**config.mk**
```make
export PLATFORM = asap7
export DESIGN_NAME = uart_flit_tx
export DESIGN_NICKNAME = d
export VERILOG_FILES = /design/src/rtl/uart_link_pkg.sv /design/src/rtl/uart_baud_gen.sv /design/src/rtl/uart_flit_tx.sv
export SDC_FILE = /design/constraint.sdc
export NUM_CORES = 1
export LEC_CHECK = 0
export ABC_AREA = 1
export BUFFER_PORTS_ARGS = -buffer_cell BUFx2_ASAP7_75t_R
export CORE_AREA = 1.5 1.5 15.4 15.6
export CORNER = TC
export CTS_CLUSTER_DIAMETER = 30
export DETAILED_ROUTE_END_ITERATION = 7
export DIE_AREA = 0 0 16.9 17.1
export PLACE_DENSITY_LB_ADDON = 0.12
export SLEW_MARGIN = 25
export SYNTH_ARGS = -nofsm -noshare
export SYNTH_HDL_FRONTEND = slang
export SYNTH_SLANG_ARGS = --single-unit
```
**constraint.sdc**
```tcl
# times in ps, capacitances in fF
create_clock -name clk -period 380 [get_ports clk]
set_input_delay 38 -clock clk [delete_from_list [all_inputs] [get_ports clk]]
set_output_delay 38 -clock clk [all_outputs]
set_load 0.5 [all_outputs]
```
**src/rtl/uart_link_pkg.sv**
```systemverilog
// Shared definitions for the inter-tile UART flit link (transmitter and receiver).
// Build option: UART_FLIT_PARITY_EN adds an even-parity bit over the VC and data
// fields. Both ends of a link must be built with the same setting.
package uart_link_pkg;

  typedef enum logic [2:0] {
    IDLE   = 3'd0,
    START  = 3'd1,
    VC     = 3'd2,
    DATA   = 3'd3,
    PARITY = 3'd4,
    STOP   = 3'd5
  } tx_state_t;

  localparam logic START_BIT  = 1'b0;
  localparam logic STOP_BIT   = 1'b1;
  localparam logic IDLE_LEVEL = 1'b1;

`ifdef UART_FLIT_PARITY_EN
  localparam int PARITY_BITS = 1;
`else
  localparam int PARITY_BITS = 0;
`endif

  // Serial bits in one frame: start, VC field, data field, optional parity, stop.
  function automatic int frame_bits(input int flit_width, input int vc_w);
    return 1 + vc_w + flit_width + PARITY_BITS + 1;
  endfunction

endpackage

```
**src/rtl/uart_baud_gen.sv**
```systemverilog
// Bit-period timer for the UART link. While enabled it emits a one-cycle
// bit_tick_o on the last cycle of every CLKS_PER_BIT-cycle bit period.
// clr_i restarts the period so a new frame always begins on a full bit.
module uart_baud_gen #(
  parameter int CLKS_PER_BIT = 16
) (
  input  logic clk,
  input  logic rst,
  input  logic en_i,
  input  logic clr_i,
  output logic bit_tick_o
);

  localparam int CNT_W = (CLKS_PER_BIT > 2) ? $clog2(CLKS_PER_BIT) : 1;
  localparam logic [CNT_W-1:0] CNT_LAST = CNT_W'(CLKS_PER_BIT - 1);

  logic [CNT_W-1:0] cnt_q;

  // Free-running modulo counter, held at zero while disabled or cleared.
  always_ff @(posedge clk) begin
    if (rst || clr_i || !en_i) begin
      cnt_q <= '0;
    end else if (cnt_q == CNT_LAST) begin
      cnt_q <= '0;
    end else begin
      cnt_q <= cnt_q + CNT_W'(1);
    end
  end

  assign bit_tick_o = en_i && (cnt_q == CNT_LAST);

endmodule

```
**src/rtl/uart_flit_tx.sv**
```systemverilog
// Link-side flit transmitter: one-deep holding register, per-VC credit
// counters and a UART-style serializer (start, VC, data, [parity], stop; LSB first).
// Build option: UART_FLIT_PARITY_EN inserts an even-parity bit after the data field.
//
// state  | meaning
// IDLE   | line high, waiting for the holding register to fill
// START  | driving the start bit
// VC     | shifting out the VC field
// DATA   | shifting out the flit payload
// PARITY | driving the even-parity bit (parity builds only)
// STOP   | driving the stop bit; chains straight into START if a flit is held
module uart_flit_tx
  import uart_link_pkg::*;
#(
  parameter int FLIT_WIDTH   = 32,
  parameter int NUM_VCS      = 2,
  parameter int BUFFER_SIZE  = 8,
  parameter int CLKS_PER_BIT = 16,
  parameter int VC_W         = (NUM_VCS > 1) ? $clog2(NUM_VCS) : 1
) (
  input  logic                  clk,
  input  logic                  rst,
  input  logic                  flit_valid,
  output logic                  flit_ready,
  input  logic [FLIT_WIDTH-1:0] flit_data,
  input  logic [VC_W-1:0]       flit_vc,
  input  logic [NUM_VCS-1:0]    credit_return,
  output logic                  uart_tx,
  output logic                  busy
);

  localparam int CRD_W   = $clog2(BUFFER_SIZE + 1);
  localparam int SHIFT_W = VC_W + FLIT_WIDTH;
  localparam int FIELD_MAX = (FLIT_WIDTH > VC_W) ? FLIT_WIDTH : VC_W;
  localparam int BIT_W   = $clog2(FIELD_MAX + 1);
  localparam logic [CRD_W-1:0] CRD_MAX   = CRD_W'(BUFFER_SIZE);
  localparam logic [BIT_W-1:0] VC_LAST   = BIT_W'(VC_W - 1);
  localparam logic [BIT_W-1:0] DATA_LAST = BIT_W'(FLIT_WIDTH - 1);

  tx_state_t              state_q;
  logic                   tx_q;
  logic [SHIFT_W-1:0]     shift_q;
  logic [BIT_W-1:0]       bit_cnt_q;
`ifdef UART_FLIT_PARITY_EN
  logic                   parity_q;
`endif

  logic                   hold_full_q;
  logic [FLIT_WIDTH-1:0]  hold_data_q;
  logic [VC_W-1:0]        hold_vc_q;

  logic                   accept;
  logic                   load;
  logic                   bit_tick;
  logic [NUM_VCS-1:0]     vc_has_credit;

  // Ready depends on the presented VC so a starved VC never blocks the others.
  assign flit_ready = !rst && !hold_full_q && vc_has_credit[flit_vc];
  assign accept     = flit_valid && flit_ready;

  // The held flit moves to the shifter when the line is idle or a stop bit ends.
  assign load = hold_full_q && ((state_q == IDLE) || ((state_q == STOP) && bit_tick));

  assign uart_tx = tx_q;
  assign busy    = (state_q != IDLE) || hold_full_q;

  uart_baud_gen #(
    .CLKS_PER_BIT(CLKS_PER_BIT)
  ) u_baud (
    .clk       (clk),
    .rst       (rst),
    .en_i      (state_q != IDLE),
    .clr_i     (load),
    .bit_tick_o(bit_tick)
  );

  // Holding register occupancy: filled on accept, drained on load (never both).
  always_ff @(posedge clk) begin
    if (rst) begin
      hold_full_q <= 1'b0;
    end else if (accept) begin
      hold_full_q <= 1'b1;
    end else if (load) begin
      hold_full_q <= 1'b0;
    end
  end

  // Holding register payload; only meaningful while hold_full_q is set.
  always_ff @(posedge clk) begin
    if (accept) begin
      hold_data_q <= flit_data;
      hold_vc_q   <= flit_vc;
    end
  end

  // Per-VC credit counters: one spent per accepted flit, one returned per pulse.
  for (genvar v = 0; v < NUM_VCS; v++) begin : g_credit
    logic [CRD_W-1:0] credit_q;
    logic [CRD_W-1:0] credit_d;
    logic             take;
    logic             give;

    assign take = accept && (flit_vc == VC_W'(v));
    assign give = credit_return[v];

    // Net change of the counter; a return at full count is dropped.
    always_comb begin
      credit_d = credit_q;
      if (take && !give) begin
        credit_d = credit_q - CRD_W'(1);
      end else if (give && !take && (credit_q != CRD_MAX)) begin
        credit_d = credit_q + CRD_W'(1);
      end
    end

    // Counter register, refilled to the far-end buffer depth on reset.
    always_ff @(posedge clk) begin
      if (rst) begin
        credit_q <= CRD_MAX;
      end else begin
        credit_q <= credit_d;
      end
    end

    assign vc_has_credit[v] = (credit_q != '0);

    // A credit returned while already full means the far end miscounted.
    a_credit_overflow : assert property (@(posedge clk) disable iff (rst)
      !(give && !take && (credit_q == CRD_MAX)));
  end

  // Frame sequencer; uart_tx is registered and updated on bit boundaries only.
  always_ff @(posedge clk) begin
    if (rst) begin
      state_q   <= IDLE;
      tx_q      <= IDLE_LEVEL;
      shift_q   <= '0;
      bit_cnt_q <= '0;
`ifdef UART_FLIT_PARITY_EN
      parity_q  <= 1'b0;
`endif
    end else if (load) begin
      state_q   <= START;
      tx_q      <= START_BIT;
      shift_q   <= {hold_data_q, hold_vc_q};
      bit_cnt_q <= '0;
`ifdef UART_FLIT_PARITY_EN
      parity_q  <= ^{hold_data_q, hold_vc_q};
`endif
    end else begin
      case (state_q)
        START: begin
          if (bit_tick) begin
            state_q   <= VC;
            tx_q      <= shift_q[0];
            shift_q   <= shift_q >> 1;
            bit_cnt_q <= '0;
          end
        end
        VC: begin
          if (bit_tick) begin
            tx_q    <= shift_q[0];
            shift_q <= shift_q >> 1;
            if (bit_cnt_q == VC_LAST) begin
              state_q   <= DATA;
              bit_cnt_q <= '0;
            end else begin
              bit_cnt_q <= bit_cnt_q + BIT_W'(1);
            end
          end
        end
        DATA: begin
          if (bit_tick) begin
            if (bit_cnt_q == DATA_LAST) begin
              bit_cnt_q <= '0;
`ifdef UART_FLIT_PARITY_EN
              state_q   <= PARITY;
              tx_q      <= parity_q;
`else
              state_q   <= STOP;
              tx_q      <= STOP_BIT;
`endif
            end else begin
              bit_cnt_q <= bit_cnt_q + BIT_W'(1);
              tx_q      <= shift_q[0];
              shift_q   <= shift_q >> 1;
            end
          end
        end
`ifdef UART_FLIT_PARITY_EN
        PARITY: begin
          if (bit_tick) begin
            state_q <= STOP;
            tx_q    <= STOP_BIT;
          end
        end
`endif
        STOP: begin
          if (bit_tick) begin
            state_q <= IDLE;
            tx_q    <= IDLE_LEVEL;
          end
        end
        default: begin
          state_q <= IDLE;
          tx_q    <= IDLE_LEVEL;
        end
      endcase
    end
  end

endmodule

```
==> run metrics, run 1 <==
post-route setup slack=33.9 ps; Seq cells post-synth=89; antenna fix cells=0; area grow syn2layout=11.3%; Post-Syn Area=66.2 µm²; RSZ-0062 raised after global routing=false; Worst-Skew Late Latency=65 ps; min-delay worst type=input pin to register; CTS Sinks=89; Pleak=0.0635 µW; Synth async-reset ratio=0; XOR/XNOR Fraction of Synth Area=0; Pre-antenna DRT Iters=2; Primary FF master, synth=DFFHQNx1; Tcrit/Tclk final=0.911; simple-gate area share of the yosys netlist=0.250; Yosys top cell area share=0.392; CP Capture Type=register; post-route non-filler standard cell count=680; vias in the first global route=4088; Yosys top cell by area=DFFHQNx1; post-synthesis sequential area ratio=0.392; Initial Util=0.347; status=complete, no violations; net count after synthesis=559; Vias=4241; crit path max fanout=21; Clock Path Buffers=2; total of max-cap violations=0; minimum clock period=346 ps; Routed Antenna Nets=0; final setup violation count=0; clk slew on worst S/H paths=25 ps; die height=17.1 µm; # rows=51; global-route usage over all layers=0.0511; CTS root buffer=BUFx4; Max Slew Vio Count=0; post-CTS sizing=0; setup TNS=0 ps; Port Buffers=40; Post-Synthesis Mean Instance Area=0.128 µm²; critical path type=register to register; layout filler cell count=971; worst slew pin tran=200 ps; CP Launch Type=register; Relative slew margins=0.376; die width=16.9 µm; RD Place Congestion=0.533; CORE AREA=191 µm²; post-synth cell types=28; post-synthesis compound-gate area fraction=0.256; Ys Warns=1; Post-Route WL=1170 µm; skew final=4.10 ps; share of post-route cells with drive strength above 1=0.204; count leader, synth=DFFHQNx1; Routed WL per cell=1.72 µm; first-pass GRT wire length=1940 µm; commonest cells in the netlist=DFFHQNx1 (89), INVx1 (71), NAND2x1 (50), NOR2x1 (48), AO21x1 (45); post-synthesis adder-cell area fraction=0.00616; Min Hold Slack=4.35 ps; largest net degree at the start of global routing=41; total die area=289 µm²; WP data required=429 ps; DR vias/cell=6.24; Final Hold Fails=0; Arr. time, crit path=395 ps; Remaining Overflow, GRT=0; Post-Place Cells=644; DR DRC count=0; TritonCTS Buffers=9; CTS H-Tree Depth=3; area of the multi-input gates=33.9 µm²; HPWL Detailed=806 µm; Layout Nets=615; largest family of logic cells by synthesized area=compound AO/OA/AOI/OAI gates; Storage cell area=26.0 µm²; Area contributors post-synth=DFFHQNx1 (39%), AOI21x1 (7.2%), AOI22x1 (6.6%); fmax=2.89 GHz; CTS tree=done; dpl ws=47.4 ps; io pins=41; Peak VDD IR=0.00331 V; DR iter-0 viols=58; P per Cell Area=12000 nW/µm²; post-synthesis cell count=519
==> report_power, final <==
group | switching, µW | internal [µW]
registers | 28.5 | 370
clock network | 91.1 | 100
logic | 179 | 116
==> metrics by stage <==
step	total power (µW)	utilization	area (µm²)
3_3_place_gp	703	0.367	70.1
3_5_place_dp	704	0.367	70.1
2_1_floorplan	669	-	66.2
6_report	885	0.386	73.7
4_1_cts	891	0.378	72.3
5_1_grt	920	0.386	73.7
==> flip-flops by register name, indices dropped and copies added, names as in the netlist <==
signal and count:
bit_cnt_q 6, g_credit.credit_q 8, hold_data_q 32, hold_full_q 1, hold_vc_q 1, shift_q 33, state_q 3, u_baud.cnt_q 4
uart_tx 1
==> cells by family (layout without fill, tap and decap cells) <==
| logic type | count (synthesis) | in the layout |
|---|---|---|
| simple gates | 178 | 178 |
| buf+inv | 102 | 161 |
| compound gates | 148 | 148 |
| flops | 89 | 89 |
| fa+ha+maj | 2 | 2 |
==> layout by cell type, fill, tap and decap left out, drive strengths merged, types with 2 or more instances in the layout <==
cell type | Yosys | routed
AO21 | 46 | 46
NAND2 | 55 | 55
OR3 | 8 | 8
INV | 75 | 75
BUF | 27 | 86
OA21 | 4 | 4
NAND3 | 4 | 4
FA | 2 | 2
AOI211 | 3 | 3
AND2 | 11 | 11
AOI22 | 30 | 30
NOR2 | 53 | 53
OAI21 | 23 | 23
DFFHQN | 89 | 89
AOI21 | 41 | 41
AND4 | 3 | 3
AND3 | 43 | 43
==> worst max-delay path, cell delays in order, from the launching register on <==
cell and delay, ps:
DFFHQNx1 76, INVx1 23, AO21x1 28, AND3x1 22, NAND2x2 31, INVx4 38
BUFx6f 44, NOR2x1 25, AOI22x1 16, AOI21x1 15
==> routing by layer <==
metal,share of wire,wire [µm],global-route usage,vias up
M2,0.44,520,0.120,2271
M4,0.060,70,0.0200,32
M5,0.028,33,0.0155,0
M6,0,0,0,0
M7,0,0,0,-
M3,0.47,545,0.0956,131
M1,-,-,-,1807
==> final timing paths <==
| path | startpoint | end | slack [ps] | cells past startpoint |
|---|---|---|---|---|
| worst max-delay path | state_q[0] | shift_q[28] | 34 | 9 |
| worst min register to register | hold_vc_q | hold_vc_q | 58 | 1 |
| worst min-delay path | flit_data[13] | hold_data_q[13] | 4 | 3 |
| worst max register to register | state_q[0] | shift_q[28] | 34 | 9 |
==> timing repair <==
item / CTS / global route
hold buffers: 2 / 20
hold endpoints to repair: 2 / 20
setup buffers: 0 / 0
==> final cells by class <==
type                    count  area share
flip-flops and latches     89       0.352
well taps                 102      0.0403
clock buffers              14      0.0271
multi-input cells         328       0.459
inverters                  75      0.0465
repair buffers             72      0.0747
(Power assumes the default switching activity.)
==> run 2, diff against run 1 <==
- clock period: 380 -> 280 ps (I/O delays scaled with it)
==> run metrics, run 2 (synthesized netlist as in run 1, its figures left out) <==
io pins=41 (unchanged); HPWL Detailed=880 µm (+9.3%); CP Capture Type=register; die width=16.9 µm (unchanged); largest net degree at the start of global routing=40 (-2.4%); worst slew pin tran=177 ps (-22.5 ps); Post-Route WL=1280 µm (+9.3%); Final Hold Fails=0 (unchanged); Routed Antenna Nets=0 (unchanged); global-route usage over all layers=0.0543 (+0.00314); DR vias/cell=6.21 (-0.45%); DR DRC count=0 (unchanged); vias in the first global route=4505 (+10%); CORE AREA=191 µm² (unchanged); CTS tree=done; RSZ-0062 raised after global routing=true; Layout Nets=685 (+11%); Initial Util=0.347 (unchanged); antenna fix cells=0 (unchanged); Worst-Skew Late Latency=65 ps (about the same); Remaining Overflow, GRT=0 (unchanged); final setup violation count=32 (+32); minimum clock period=289 ps (-57.5 ps); TritonCTS Buffers=9 (unchanged); Tcrit/Tclk final=1.03 (+0.120); dpl ws=-23.4 ps (-70.8 ps); total die area=289 µm² (unchanged); most frequent cells in the layout=DFFHQNx1 (89), BUFx2 (73), INVx1 (69), BUFx3 (49), AO21x1 (45); Top Registers=shift_q (33), hold_data_q (32), g_credit.credit_q (8); fmax=3.46 GHz (+20%); crit-path max cell delay=67 ps (-9 ps); CP Launch Type=register; WP data required=329 ps (-100 ps); CTS Sinks=89 (unchanged); P per Cell Area=15600 nW/µm² (+30%); area of the multi-input gates=36.7 µm² (+8.2%); status=finished with violations; DR iter-0 viols=82 (+41%); clk slew on worst S/H paths=27 ps (+2 ps); Port Buffers=40 (unchanged); Slowest-stage cell, CP=DFFHQNx1; critical path type=register to register; CP Cell Sequence=NOR2x2 > NAND2x2 > NOR2x2 > NAND2x2 > NOR2x2 > NAND2x2 > NAND2x2 > INVx6 > BUFx12f > NAND2x2 > AOI21x1; post-route setup slack=-8.61 ps (-42.5 ps); # rows=51 (unchanged); Max Slew Vio Count=0 (unchanged); Pre-antenna DRT Iters=3 (+1); Storage cell area=26.0 µm² (unchanged); Biggest register=shift_q; most common cell after layout, fill and taps aside=DFFHQNx1; Relative slew margins=0.447 (+0.0704); share of post-route cells with drive strength above 1=0.368 (+0.164); layout filler cell count=994 (+2.4%); CTS root buffer=BUFx4; total of max-cap violations=0 (unchanged); Design Power=1320 µW (+49%); CTS H-Tree Depth=3 (unchanged); critical path's most frequent cell=NAND2x2; first-pass GRT wire length=2070 µm (+6.8%); skew final=4.24 ps (+0.134 ps); Peak VDD IR=0.00546 V (+65%); Arr. time, crit path=338 ps (-58 ps); Routed WL per cell=1.70 µm (-1.2%); RD Place Congestion=0.519 (-2.7%); die height=17.1 µm (unchanged); crit path max fanout=8 (-62%); Vias=4669 (+10%); Pleak=0.0841 µW (+32%); Clock Path Buffers=2 (unchanged); area grow syn2layout=28.1%; final core occ=0.444 (+0.0581); Largest register FFs=33 (unchanged); min-delay worst type=input pin to register; failing checks=setup timing
## run 2: area by class of cell
class                   instances  area share
multi-input cells             328       0.432
clock inverters                 1    0.000859
clock buffers                  15      0.0282
repair buffers                142       0.157
well taps                     102      0.0351
flip-flops and latches         89       0.306
inverters                      75      0.0409
## run 2: stage by stage
stage	TNS, ps	cell area, µm²	cells	hold WS (ps)
final	-131	84.8	752	7.68
after global routing	-541	84.8	752	4.11
after CTS	-37.5	82.0	735	3.67
after detailed placement	-612	75.6	679	56.1
after global placement	-420	75.6	679	55.9
after floorplan	-228	68.1	519	36.2
## run 2: path summary, 6_finish.rpt
kind | from | to | slack (ps) | depth (start not counted)
max reg2reg | bit_cnt_q[1] | shift_q[26] | -9 | 11
max | bit_cnt_q[1] | shift_q[26] | -9 | 11
min reg2reg | hold_vc_q | hold_vc_q | 58 | 1
min | credit_return[0] | g_credit[0].credit_q[3] | 8 | 4
## run 2: timing repair
action	CTS	global route
cloned	0	3
setup buffers	7	14
resized for setup	18	22
pin swaps	7	11
endpoints found under the hold margin	32	0
endpoints found under the setup margin	63	70
hold buffers	33	0
## run 2: metal layers
| metal | routed length (µm) | track usage | part of all wire | vias up |
|---|---|---|---|---|
| M4 | 70 | 0.0173 | 0.055 | 35 |
| M5 | 36 | 0.0175 | 0.028 | 0 |
| M7 | 0 | 0 | 0 | - |
| M2 | 556 | 0.127 | 0.43 | 2563 |
| M6 | 0 | 0 | 0 | 0 |
| M3 | 616 | 0.104 | 0.48 | 123 |
| M1 | - | - | - | 1948 |
## run 2: worst max-delay path: cells and delay by family (launching register included)
kind,cells,cell delay (ps)
simple gates,8,136
flops,1,67
compound gates,1,12
buf+inv,2,50
## run 2: where the power goes
group          total (µW)  internal, µW  switching, µW  leakage [µW]
Clock                 299           170            129       0.00340
Sequential            537           502           35.7        0.0199
Combinational         483           205            278        0.0608
Total                1320           876            443        0.0841
==> run 3, diff against run 2 <==
- SKIP_CTS_REPAIR_TIMING: unset -> 1
==> run metrics, run 3 (synthesized netlist as in run 1, its figures left out) <==
status=finished with violations; failing checks=setup timing; Post-Route WL=1240 µm (-2.9%); M3 wire length=591 µm (-4.1%); worst hold endpoint=g_credit[0].credit_q[3]; first-pass GRT wire length=2030 µm (-1.8%); final core occ=0.437 (-0.00656); share of post-route cells with drive strength above 1=0.351 (-0.0167); crit path max fanout=8 (unchanged); M4 Wirelength=67 µm (-4.3%); Port Buffers=40 (unchanged); Tcrit/Tclk final=1.04 (+0.0136); CTS H-Tree Depth=3 (unchanged); CP Launch Point=bit_cnt_q[1]; largest net degree at the start of global routing=40 (unchanged); Max Slew Vio Count=0 (unchanged); io pins=41 (unchanged); clk slew on worst S/H paths=27 ps (about the same); post-route setup slack=-12.4 ps (-3.82 ps); P per Cell Area=15600 nW/µm² (+0.41%); dpl ws=-23.4 ps (unchanged); DR DRC count=0 (unchanged); critical path type=register to register; minimum clock period=292 ps (+3.82 ps); RD Place Congestion=0.519 (unchanged); Biggest register=shift_q; die height=17.1 µm (unchanged); CTS Sinks=89 (unchanged); Hold Path Origin=credit_return[0]; worst slew pin tran=175 ps (-2.28 ps); Routed Antenna Nets=0 (unchanged); Worst R2R Start=bit_cnt_q[1]; vias in the first global route=4285 (-4.9%); total die area=289 µm² (unchanged); global-route usage over all layers=0.0535 (-0.000730); CTS root buffer=BUFx4; Top Registers=shift_q (33), hold_data_q (32), g_credit.credit_q (8); RSZ-0062 raised after global routing=true; most common cell after layout, fill and taps aside=DFFHQNx1; skew final=4.18 ps (-0.0515 ps); capturing point of the worst reg2reg path=shift_q[26]; worst r2r path cells=11 (unchanged); CORE AREA=191 µm² (unchanged); Hold Crit Depth=4 (unchanged); Design Power=1310 µW (-1.1%); Initial Util=0.347 (unchanged); TritonCTS Buffers=9 (unchanged); die width=16.9 µm (unchanged); antenna fix cells=0 (unchanged); Remaining Overflow, GRT=0 (unchanged); Final Hold Fails=0 (unchanged); DR iter-0 viols=64 (-22%); DR vias/cell=6.15 (-0.91%); Worst-Skew Late Latency=65 ps (about the same); final setup violation count=34 (+6.3%); WP data required=329 ps (about the same); DRT M2 WL=544 µm (-2.2%); HPWL Detailed=880 µm (unchanged); Pleak=0.0823 µW (-2.1%); # rows=51 (unchanged); total of max-cap violations=0 (unchanged); Arr. time, crit path=341 ps (+4 ps); min-delay worst type=input pin to register; area grow syn2layout=26.2%; most frequent cells in the layout=DFFHQNx1 (89), BUFx2 (74), INVx1 (70), AO21x1 (45); r2r setup slk=-12 ps (-4 ps); Layout Nets=676 (-1.3%); Relative slew margins=0.454 (+0.00714); setup TNS=-265 ps (-135 ps); Peak VDD IR=0.00543 V (-0.41%); Vias=4571 (-2.1%); Largest register FFs=33 (unchanged); Routed WL per cell=1.67 µm (-1.7%); Pre-antenna DRT Iters=3 (unchanged); CTS tree=done; CP Launch Type=register; fmax=3.42 GHz (-1.3%); Clock Path Buffers=2 (unchanged); CP Capture Type=register
-- run 3: worst max-delay path by stage --
stage | slack [ps] | endpoint
floorplan | -34 | g_credit[0].credit_q[2]
global placement | -18 | hold_data_q[16]
detailed placement | -23 | hold_data_q[13]
CTS | -32 | flit_ready
global route | -28 | g_credit[0].credit_q[2]
finish | -12 | shift_q[26]
-- run 3: where the power goes --
group	internal [µW]	total, µW	switching (µW)
sequential	502	537	35.4
combinational	198	470	272
clock	170	298	128
-- run 3: area by class of cell --
class | instances | area (µm²)
Sequential cell | 89 | 26.0
Tap cell | 102 | 2.97
Inverter | 75 | 3.46
Timing Repair Buffer | 133 | 12.3
Clock inverter | 1 | 0.0729
Fill cell | 992 | 108
Clock buffer | 15 | 2.39
Multi-Input combinational cell | 328 | 36.4
-- run 3: stage by stage --
step | cell area, µm² | hold WS, ps | std cells
final | 83.6 | 8.15 | 743
after global routing | 83.6 | 3.96 | 743
after CTS | 78.0 | -20.6 | 695
after detailed placement | 75.6 | 56.1 | 679
after global placement | 75.6 | 55.9 | 679
after floorplan | 68.1 | 36.2 | 519
-- run 3: worst max-delay path, stage by stage, from the launching register on --
cell and delay, ps:
DFFHQNx1 70, NOR2x2 20, NAND2x2 19, NOR2x2 16
NAND2x2 20, NOR2x2 15, NAND2x2 18, NAND2x2 20
INVx6 24, BUFx12f 27, NAND2x2 9, AOI21x1 12
-- run 3: per-layer routing --
| layer | global-route usage | vias up | part of all wire |
|---|---|---|---|
| M1 | - | 1930 | - |
| M2 | 0.126 | 2486 | 0.44 |
| M3 | 0.101 | 119 | 0.48 |
| M4 | 0.0184 | 36 | 0.054 |
| M5 | 0.0167 | 0 | 0.031 |
| M6 | 0 | 0 | 0 |
| M7 | 0 | - | 0 |
